[src/rtl/online_adder_r4.sv]
// rtl/online_adder_r4.sv - radix-4 MSD-first online signed-digit adder
//
// Ports:
//   clk    rising-edge clock
//   reset  synchronous active-high clear of all state
//   en     advance enable; when low every register holds
//   xi     signed operand-x digit (C-bit two's complement, MSD first)
//   yi     signed operand-y digit (C-bit two's complement, MSD first)
//   zi     signed sum digit, one digit behind the operands, MSD first
module online_adder_r4 #(
    parameter int C = 3
) (
    input  logic         clk,
    input  logic         reset,
    input  logic         en,
    input  logic [C-1:0] xi,
    input  logic [C-1:0] yi,
    output logic [C-1:0] zi
);

    // One extra bit keeps the position sum exact for any pair of digits.
    localparam int PW = C + 1;

    localparam logic signed [PW-1:0] P_POS2 = PW'(2);
    localparam logic signed [PW-1:0] P_NEG2 = PW'(-2);
    localparam logic        [C-1:0]  FOUR_C = C'(4);

    logic signed [C-1:0]  xr_q, xr_d;
    logic signed [C-1:0]  yr_q, yr_d;
    logic signed [C-1:0]  wr_q, wr_d;

    logic signed [PW-1:0] p;
    logic signed [1:0]    t;
    logic        [C-1:0]  w;
    logic        [C-1:0]  t_ext;

    // Position sum, transfer digit and interim sum from the registered digits.
    // The interim sum always lands in -2..2, so it is formed modulo 2^C from
    // the low bits of p; only the sign decision needs the full-width sum.
    always_comb begin
        p = {xr_q[C-1], xr_q} + {yr_q[C-1], yr_q};
        t = 2'sd0;
        w = p[C-1:0];
        if (p >= P_POS2) begin
            t = 2'sd1;
            w = p[C-1:0] - FOUR_C;
        end else if (p <= P_NEG2) begin
            t = -2'sd1;
            w = p[C-1:0] + FOUR_C;
        end
    end

    always_comb begin
        xr_d = xr_q;
        yr_d = yr_q;
        wr_d = wr_q;
        if (en) begin
            xr_d = xi;
            yr_d = yi;
            wr_d = w;
        end
    end

    always_ff @(posedge clk) begin
        if (reset) begin
            xr_q <= '0;
            yr_q <= '0;
            wr_q <= '0;
        end else begin
            xr_q <= xr_d;
            yr_q <= yr_d;
            wr_q <= wr_d;
        end
    end

    // Output digit depends only on registers, never directly on xi/yi.
    always_comb begin
        t_ext = {{(C-2){t[1]}}, t};
        zi    = wr_q + t_ext;
    end

endmodule

[config.mk]
export PLATFORM = ihp-sg13g2
export DESIGN_NAME = online_adder_r4
export DESIGN_NICKNAME = d
export VERILOG_FILES = /design/src/rtl/online_adder_r4.sv
export SDC_FILE = /design/constraint.sdc
export NUM_CORES = 1
export LEC_CHECK = 0
export BUFFER_PORTS_ARGS = -buffer_cell sg13g2_buf_2
export CAP_MARGIN = 20
export CORE_AREA = 30 30 93 96
export CTS_BUF_LIST = sg13g2_buf_4 sg13g2_buf_8
export CTS_CLUSTER_SIZE = 7
export DETAILED_ROUTE_END_ITERATION = 8
export DIE_AREA = 0 0 123 126
export GPL_ROUTABILITY_DRIVEN = 1
export SYNTH_ARGS = -nofsm -noshare
export SYNTH_HDL_FRONTEND = slang
export SYNTH_SLANG_ARGS = --single-unit
[constraint.sdc]
create_clock -name clk -period 1.1 [get_ports clk]
set_clock_uncertainty 0.2 [all_clocks]
set_input_delay 0 -clock clk [delete_from_list [all_inputs] [get_ports clk]]
set_output_delay 0 -clock clk [all_outputs]
set_load 0.02 [all_outputs]
==> reports/metrics.csv, run 1 <==
stage;metric;value;unit
status;outcome;finished with violations;
status;violations;negative setup slack;
sta;grt_setup_unrepaired;true;
final_layout;regArea;452;um^2
final_layout;fillCellCount;255;
placement;port_buffers;11;
clock_network;cts_root_buf;buf_4;
synthesis;ys_warn_count;1;
synthesis;syn_inst;80;
setup_path;r2r_end;wr_q[2]$_SDFFE_PP0P_;
setup_path;r2r_cells;6;
setup_path;crit_path_start;xr_q[0]$_SDFFE_PP0P_;
placement;dp_slack;-0.129;ns
setup_path;cp-end-kind;primary output;
detailed_routing;wl_per_cell;18.0;um
sta;worstMarginPinSlew;0.160;ns
final_layout;final_nets;148;
sta;fin_crit_sh;124;%
detailed_routing;dr.pass1.iters;4;
die;dieArea;15500;um^2
die;initial_core_util;28.4;%
clock_network;path_clk_slew;0.04;ns
power;switchingPower;178;uW
clock_network;cts_max_path_buffers;2;
global_routing;overflow;0;
power;p_comb_share;21.9;%
power;pwr-share-seq;56.9;%
detailed_routing;drt-vias-per-instance;4.98;
setup_path;r2r_slack;0;ns
setup_path;arrival;1.17;ns
power;switching_share;21.0;%
synthesis;synth_area;1140;um^2
setup_path;worstSetupStartpointType;register;
placement;gp_congestion;0.479;
sta;max_slew_margin;93.6;%
global_routing;antenna_found_initial;0;
setup_path;crit_path_frequent_cell;buf_2;
synthesis;ys_top_cells_by_area;dfrbpq_1, a21oi_1, nand2b_1;
setup_path;critPathMaxStageDelay;0.20;ns
clock_network;cts_tree;done;
setup_path;worstPathRequired;0.90;ns
sta;max_freq;732;MHz
final_layout;final_area;1700;um^2
die;core;4010;um^2
sta;period_needed;1.37;ns
die;num_rows;17;
final_layout;multi_input_area;650;um^2
power;p_leak;154;nW
placement;dpl.hpwl;1.91;mm
power;internal-power;670;uW
clock_network;cts_num_sinks;9;
sta;drv_slew;0;
synthesis;syn_area_per_cell;14.2;um^2
flow_run;max_cap_violations;0;
clock_network;cts_inserted_buffers;3;
global_routing;grt_pass1_wl;3.96;mm
final_layout;area_growth;49.1;%
global_routing;grt_usage;2.26;%
sta;fin_ws;-0.267;ns
synthesis;ys_types;25;
power;p_per_area;500;nW/um^2
detailed_routing;routed_wl;2.49;mm
final_layout;utilization;42.3;%
setup_path;critPathSlowestCell;dfrbpq_2;
final_layout;final_cell_mix;buf_1, buf_2, a21oi_1;
setup_path;crit_path_end;zi[0];
synthesis;yosys_register_bits;9;
synthesis;synth_top_area_cell;dfrbpq_1;
detailed_routing;drtIter0Drc;27;
die;die_x;123;um
synthesis;netlist.area_leader.share;38.8;%
setup_path;crit_chain;buf_2 > and2_2 > a221oi_1 > o21ai_1 > buf_2 > buf_1 > xor2_1 > buf_2;
sta;hold_violations;0;
worst_hold_path;hp-class;in2reg;
die;taps;0;
clock_network;htreeDepth;1;
power;irDropWorstVdd;3270;uV
setup_path;criticalPathCategory;reg2out;
detailed_routing;antenna_left;0;
detailed_routing;drc;0;
final_layout;final_common_cell;buf_1;
power;pwr-share-clk;21.2;%
setup_path;critPathMaxFanout;4;
global_routing;grt_max_degree;9;
clock_network;clk_latency;0.17;ns
synthesis;ys_seq_area_share;38.8;%
final_layout;antenna_cells;0;
detailed_routing;routed-via-count;687;
sta;drv_fanout;0;
die;pin_count;12;
global_routing;grt_pass1_vias;672;
sta;setup_violations;3;
setup_path;worst_r2r_startpoint;xr_q[0]$_SDFFE_PP0P_;
placement;place_area;1440;um^2
die;chipHeight;126;um
final_layout;drive_gt1_share;23.9;%
-- state kept, by name, summed over array words and instances, names as in the netlist --
name / count
yr_q: 3
xr_q: 3
wr_q: 3
-- cell families (layout without fill, tap and decap cells) --
family	count (synthesis)	count (layout)	share of synthesized area [%]
other	1	9	0.638
AO/OA/AOI/OAI	21	21	18.2
buffers and inverters	6	56	4.94
flip-flops	9	9	38.8
multiplexers	2	2	3.35
XOR/XNOR	6	6	7.66
AND/OR/NAND/NOR	35	35	26.5
-- metrics by stage --
| stage | std cells | TNS (ns) | total power [mW] | hold WS (ns) |
|---|---|---|---|---|
| floorplan | 88 | -0.0407 | 0.578 | -0.0942 |
| CTS | 136 | -0.800 | 0.841 | 0.127 |
| finish | 138 | -0.781 | 0.848 | 0.128 |
| global placement | 121 | -0.168 | 0.633 | -0.0577 |
| global route | 138 | -1.13 | 0.887 | 0.144 |
| detailed placement | 121 | -0.376 | 0.640 | -0.0591 |
-- layout make-up --
| class | count | share of cell area, % |
|---|---|---|
| clock buffers | 3 | 2.57 |
| clock inverters | 1 | 0.321 |
| inverters | 2 | 0.642 |
| multi-input cells | 64 | 38.3 |
| flip-flops and latches | 9 | 26.6 |
| tie cells | 9 | 3.85 |
| repair buffers | 50 | 27.7 |
-- metal layers --
layer | wire length, um | up-vias | track usage [%]
Metal5 | 0 | - | 0
Metal4 | 27 | 0 | 0
Metal3 | 813 | 12 | 2.61
Metal2 | 1650 | 289 | 6.99
Metal1 | - | 386 | -
-- what timing repair did --
| item | in CTS | in global routing |
|---|---|---|
| cloned | 0 | 0 |
| setup endpoints to repair | 4 | 5 |
| hold buffers | 8 | 0 |
| endpoints found under the hold margin | 9 | 0 |
| resized for setup | 5 | 12 |
| pin swaps | 5 | 7 |
| setup buffers | 3 | 5 |
-- power groups by stage --
stage | Combinational (mW) | Clock, mW | Sequential, mW
after global placement | 0.152 | 0 | 0.482
after floorplan | 0.0973 | 0 | 0.480
after CTS | 0.180 | 0.181 | 0.481
after detailed placement | 0.157 | 0 | 0.483
after global routing | 0.205 | 0.198 | 0.484
final | 0.186 | 0.180 | 0.483
-- worst max-delay path, delay by kind of cell (launching register included) --
family / cells / cell delay [ns]
buffers and inverters: 4 / 0.37
AOI/OAI and AO/OA: 2 / 0.24
DFF: 1 / 0.20
and+or+nand+nor: 1 / 0.09
xor gates and xnor gates: 1 / 0.09
-- worst min path at each step --
stage,slack [ns],from,cells past startpoint,endpoint
after global routing,0.14,reset,3,wr_q[2]$_SDFFE_PP0P_
after global placement,-0.06,reset,2,wr_q[2]$_SDFFE_PP0P_
after CTS,0.13,reset,3,wr_q[2]$_SDFFE_PP0P_
final,0.13,reset,3,wr_q[2]$_SDFFE_PP0P_
after floorplan,-0.09,xi[1],2,xr_q[1]$_SDFFE_PP0P_
after detailed placement,-0.06,reset,2,wr_q[2]$_SDFFE_PP0P_
-- Yosys cell counts --
cell and count:
a221oi_1 2, inv_1 2, buf_8 1, nor2b_1 1, mux2_2 1, buf_1 3
nand3_1 1, nor3_1 2, xor2_1 2, or2_1 1, mux2_1 1, or3_1 1
a21oi_1 11, dfrbpq_1 9, nand2_1 9, o21ai_1 6, a21o_1 1, and2_1 2
a22oi_1 1, xnor2_1 4, nand3b_1 1, tiehi 1, nand4_1 2, nand2b_1 9
nor2_1 6
(Power assumes the default switching activity.)
==> inputs of run 2 (changes only) <==
--- a/config.mk
+++ b/config.mk
@@ -5,6 +5,7 @@
 export SDC_FILE = /design/constraint.sdc
 export NUM_CORES = 1
 export LEC_CHECK = 0
+export ABC_CLOCK_PERIOD_IN_PS = 1100
 export BUFFER_PORTS_ARGS = -buffer_cell sg13g2_buf_2
 export CAP_MARGIN = 20
 export CORE_AREA = 30 30 93 96
@@ -13,6 +14,7 @@
 export DETAILED_ROUTE_END_ITERATION = 8
 export DIE_AREA = 0 0 123 126
 export GPL_ROUTABILITY_DRIVEN = 1
+export PLACE_DENSITY_LB_ADDON = 0.08
 export SYNTH_ARGS = -nofsm -noshare
 export SYNTH_HDL_FRONTEND = slang
 export SYNTH_SLANG_ARGS = --single-unit
==> reports/metrics.csv, run 2 (synthesis gave the netlist of run 1 again) <==
stage;metric;value;unit;change
final_layout;largest_registers;wr_q x3, xr_q x3, yr_q x3;;unchanged
clock_network;cts_tree;done;;unchanged
power;p_leak;148;nW;was 154 nW
detailed_routing;drc;0;;unchanged
clock_network;path_clk_slew;0.04;ns;about the same
detailed_routing;routed-via-count;661;;was 687
global_routing;grt_pass1_vias;665;;was 672
global_routing;grt_max_degree;9;;unchanged
final_layout;multi_input_area;653;um^2;was 650 um^2
clock_network;cts_num_sinks;9;;unchanged
setup_path;worstSetupStartpointType;register;;unchanged
setup_path;r2r_cells;5;;was 6
die;core;4010;um^2;unchanged
final_layout;antenna_cells;0;;unchanged
sta;holdWs;0.0828;ns;was 0.128 ns
final_layout;utilization;43.2;%;was 42.3%
sta;hold_violations;0;;unchanged
sta;setup_violations;3;;unchanged
die;chipHeight;126;um;unchanged
die;initial_core_util;28.4;%;unchanged
placement;port_buffers;11;;unchanged
detailed_routing;dr.pass1.iters;4;;unchanged
placement;dpl.hpwl;1.96;mm;was 1.91 mm
sta;max_freq;743;MHz;was 732 MHz
final_layout;regArea;448;um^2;was 452 um^2
setup_path;cp-end-kind;primary output;;unchanged
setup_path;critPathMaxFanout;4;;unchanged
worst_hold_path;whs_path_depth;4;;was 3
placement;gp_congestion;0.480;;was 0.479
global_routing;overflow;0;;unchanged
power;p_per_area;491;nW/um^2;was 500 nW/um^2
detailed_routing;antenna_left;0;;unchanged
clock_network;clk_latency;0.17;ns;about the same
detailed_routing;wl_per_cell;17.7;um;was 18.0 um
sta;drv_slew;0;;unchanged
clock_network;cts_inserted_buffers;3;;unchanged
sta;drv_fanout;0;;unchanged
clock_network;htreeDepth;1;;unchanged
die;die_x;123;um;unchanged
detailed_routing;wl_metal4;36;um;was 27 um
sta;grt_setup_unrepaired;true;;unchanged
final_layout;fillCellCount;272;;was 255
setup_path;worstPathRequired;0.90;ns;about the same
detailed_routing;metal3_length;967;um;was 813 um
sta;period_needed;1.35;ns;was 1.37 ns
setup_path;arrival;1.15;ns;was 1.17 ns
setup_path;criticalPathCategory;reg2out;;unchanged
clock_network;cts_max_path_buffers;2;;unchanged
die;taps;0;;unchanged
final_layout;area_growth;52.3;%;was 49.1%
detailed_routing;drtIter0Drc;22;;was 27
power;p_total;851;uW;was 848 uW
sta;worstMarginPinSlew;0.145;ns;was 0.160 ns
sta;fin_ws;-0.246;ns;was -0.267 ns
flow_run;max_cap_violations;0;;unchanged
status;violations;negative setup slack;;unchanged
final_layout;final_common_cell;buf_1;;unchanged
status;outcome;finished with violations;;unchanged
global_routing;grt_usage;2.34;%;was 2.26%
clock_network;cts_root_buf;buf_4;;unchanged
sta;max_slew_margin;94.2;%;was 93.6%
die;dieArea;15500;um^2;unchanged
final_layout;final_nets;147;;was 148
global_routing;antenna_found_initial;0;;unchanged
die;num_rows;17;;unchanged
final_layout;drive_gt1_share;21.9;%;was 23.9%
detailed_routing;routed_wl;2.42;mm;was 2.49 mm
final_layout;final_cell_mix;buf_1, buf_2, a21oi_1;;unchanged
power;irDropWorstVdd;3520;uV;was 3270 uV
sta;fin_crit_sh;122;%;was 124%
placement;dp_slack;-0.137;ns;was -0.129 ns
die;pin_count;12;;unchanged
global_routing;grt_pass1_wl;4.05;mm;was 3.96 mm
detailed_routing;wl_metal2;1.42;mm;was 1.65 mm
worst_hold_path;hp-class;in2reg;;unchanged
detailed_routing;drt-vias-per-instance;4.82;;was 4.98
[run 2: cell count changes in the layout (fill, tap and decap cells not counted)]
cell,before,now
buf_8,0,2
dlygate4sd2_1,0,1
buf_2,19,16
a21oi_1,11,10
dlygate4sd3_1,8,9
dfrbpq_2,6,4
buf_1,23,21
a21oi_2,0,1
and2_2,1,0
and2_1,1,2
dfrbpq_1,3,5
[run 2: final cells by class]
class	instances	area share, %
tie	9	3.77
clock buffer	3	2.51
inverter	2	0.628
sequential	9	25.9
multi-input combinational	64	37.7
timing repair buffer	49	29.2
clock inverter	1	0.314
[run 2: path summary, 6_finish.rpt]
| check | from | end | slack (ns) |
|---|---|---|---|
| min | en | yr_q[0]$_SDFFE_PP0P_ | 0.08 |
| max | xr_q[0]$_SDFFE_PP0P_ | zi[2] | -0.25 |
| max reg2reg | yr_q[2]$_SDFFE_PP0P_ | wr_q[2]$_SDFFE_PP0P_ | 0.01 |
| min reg2reg | wr_q[2]$_SDFFE_PP0P_ | wr_q[2]$_SDFFE_PP0P_ | 0.16 |
[run 2: critical path, cell delays in order, from the launching register on]
cell	delay (ns)
dfrbpq_2	0.21
o21ai_1	0.13
a221oi_1	0.11
buf_2	0.11
o21ai_1	0.12
nand4_1	0.13
nand3b_1	0.07
buf_2	0.11
[run 2: power breakdown]
part | internal, mW | total, mW | switching [mW]
clock | 0.103 | 0.180 | 0.0767
combinational | 0.106 | 0.191 | 0.0848
sequential | 0.466 | 0.481 | 0.0147
[run 2: metrics by stage]
step	TNS [ns]	area, um^2	cells
floorplan	-0.0407	1200	88
global placement	-0.330	1440	121
detailed placement	-0.364	1440	121
CTS	-0.874	1700	137
global route	-1.06	1730	137
finish	-0.698	1730	137
[run 2: per-layer routing]
| metal | GRT usage (%) | part of all wire [%] |
|---|---|---|
| Metal2 | 6.54 | 59 |
| Metal3 | 3.24 | 40 |
| Metal5 | 0 | 0 |
| Metal4 | 0 | 1.5 |
[run 2: repair_timing]
action,4_1_cts,5_1_grt
pin swaps,8,1
hold buffers,10,0
endpoints found under the setup margin,4,6
setup buffers,2,0
resized for setup,6,9
endpoints found under the hold margin,9,0
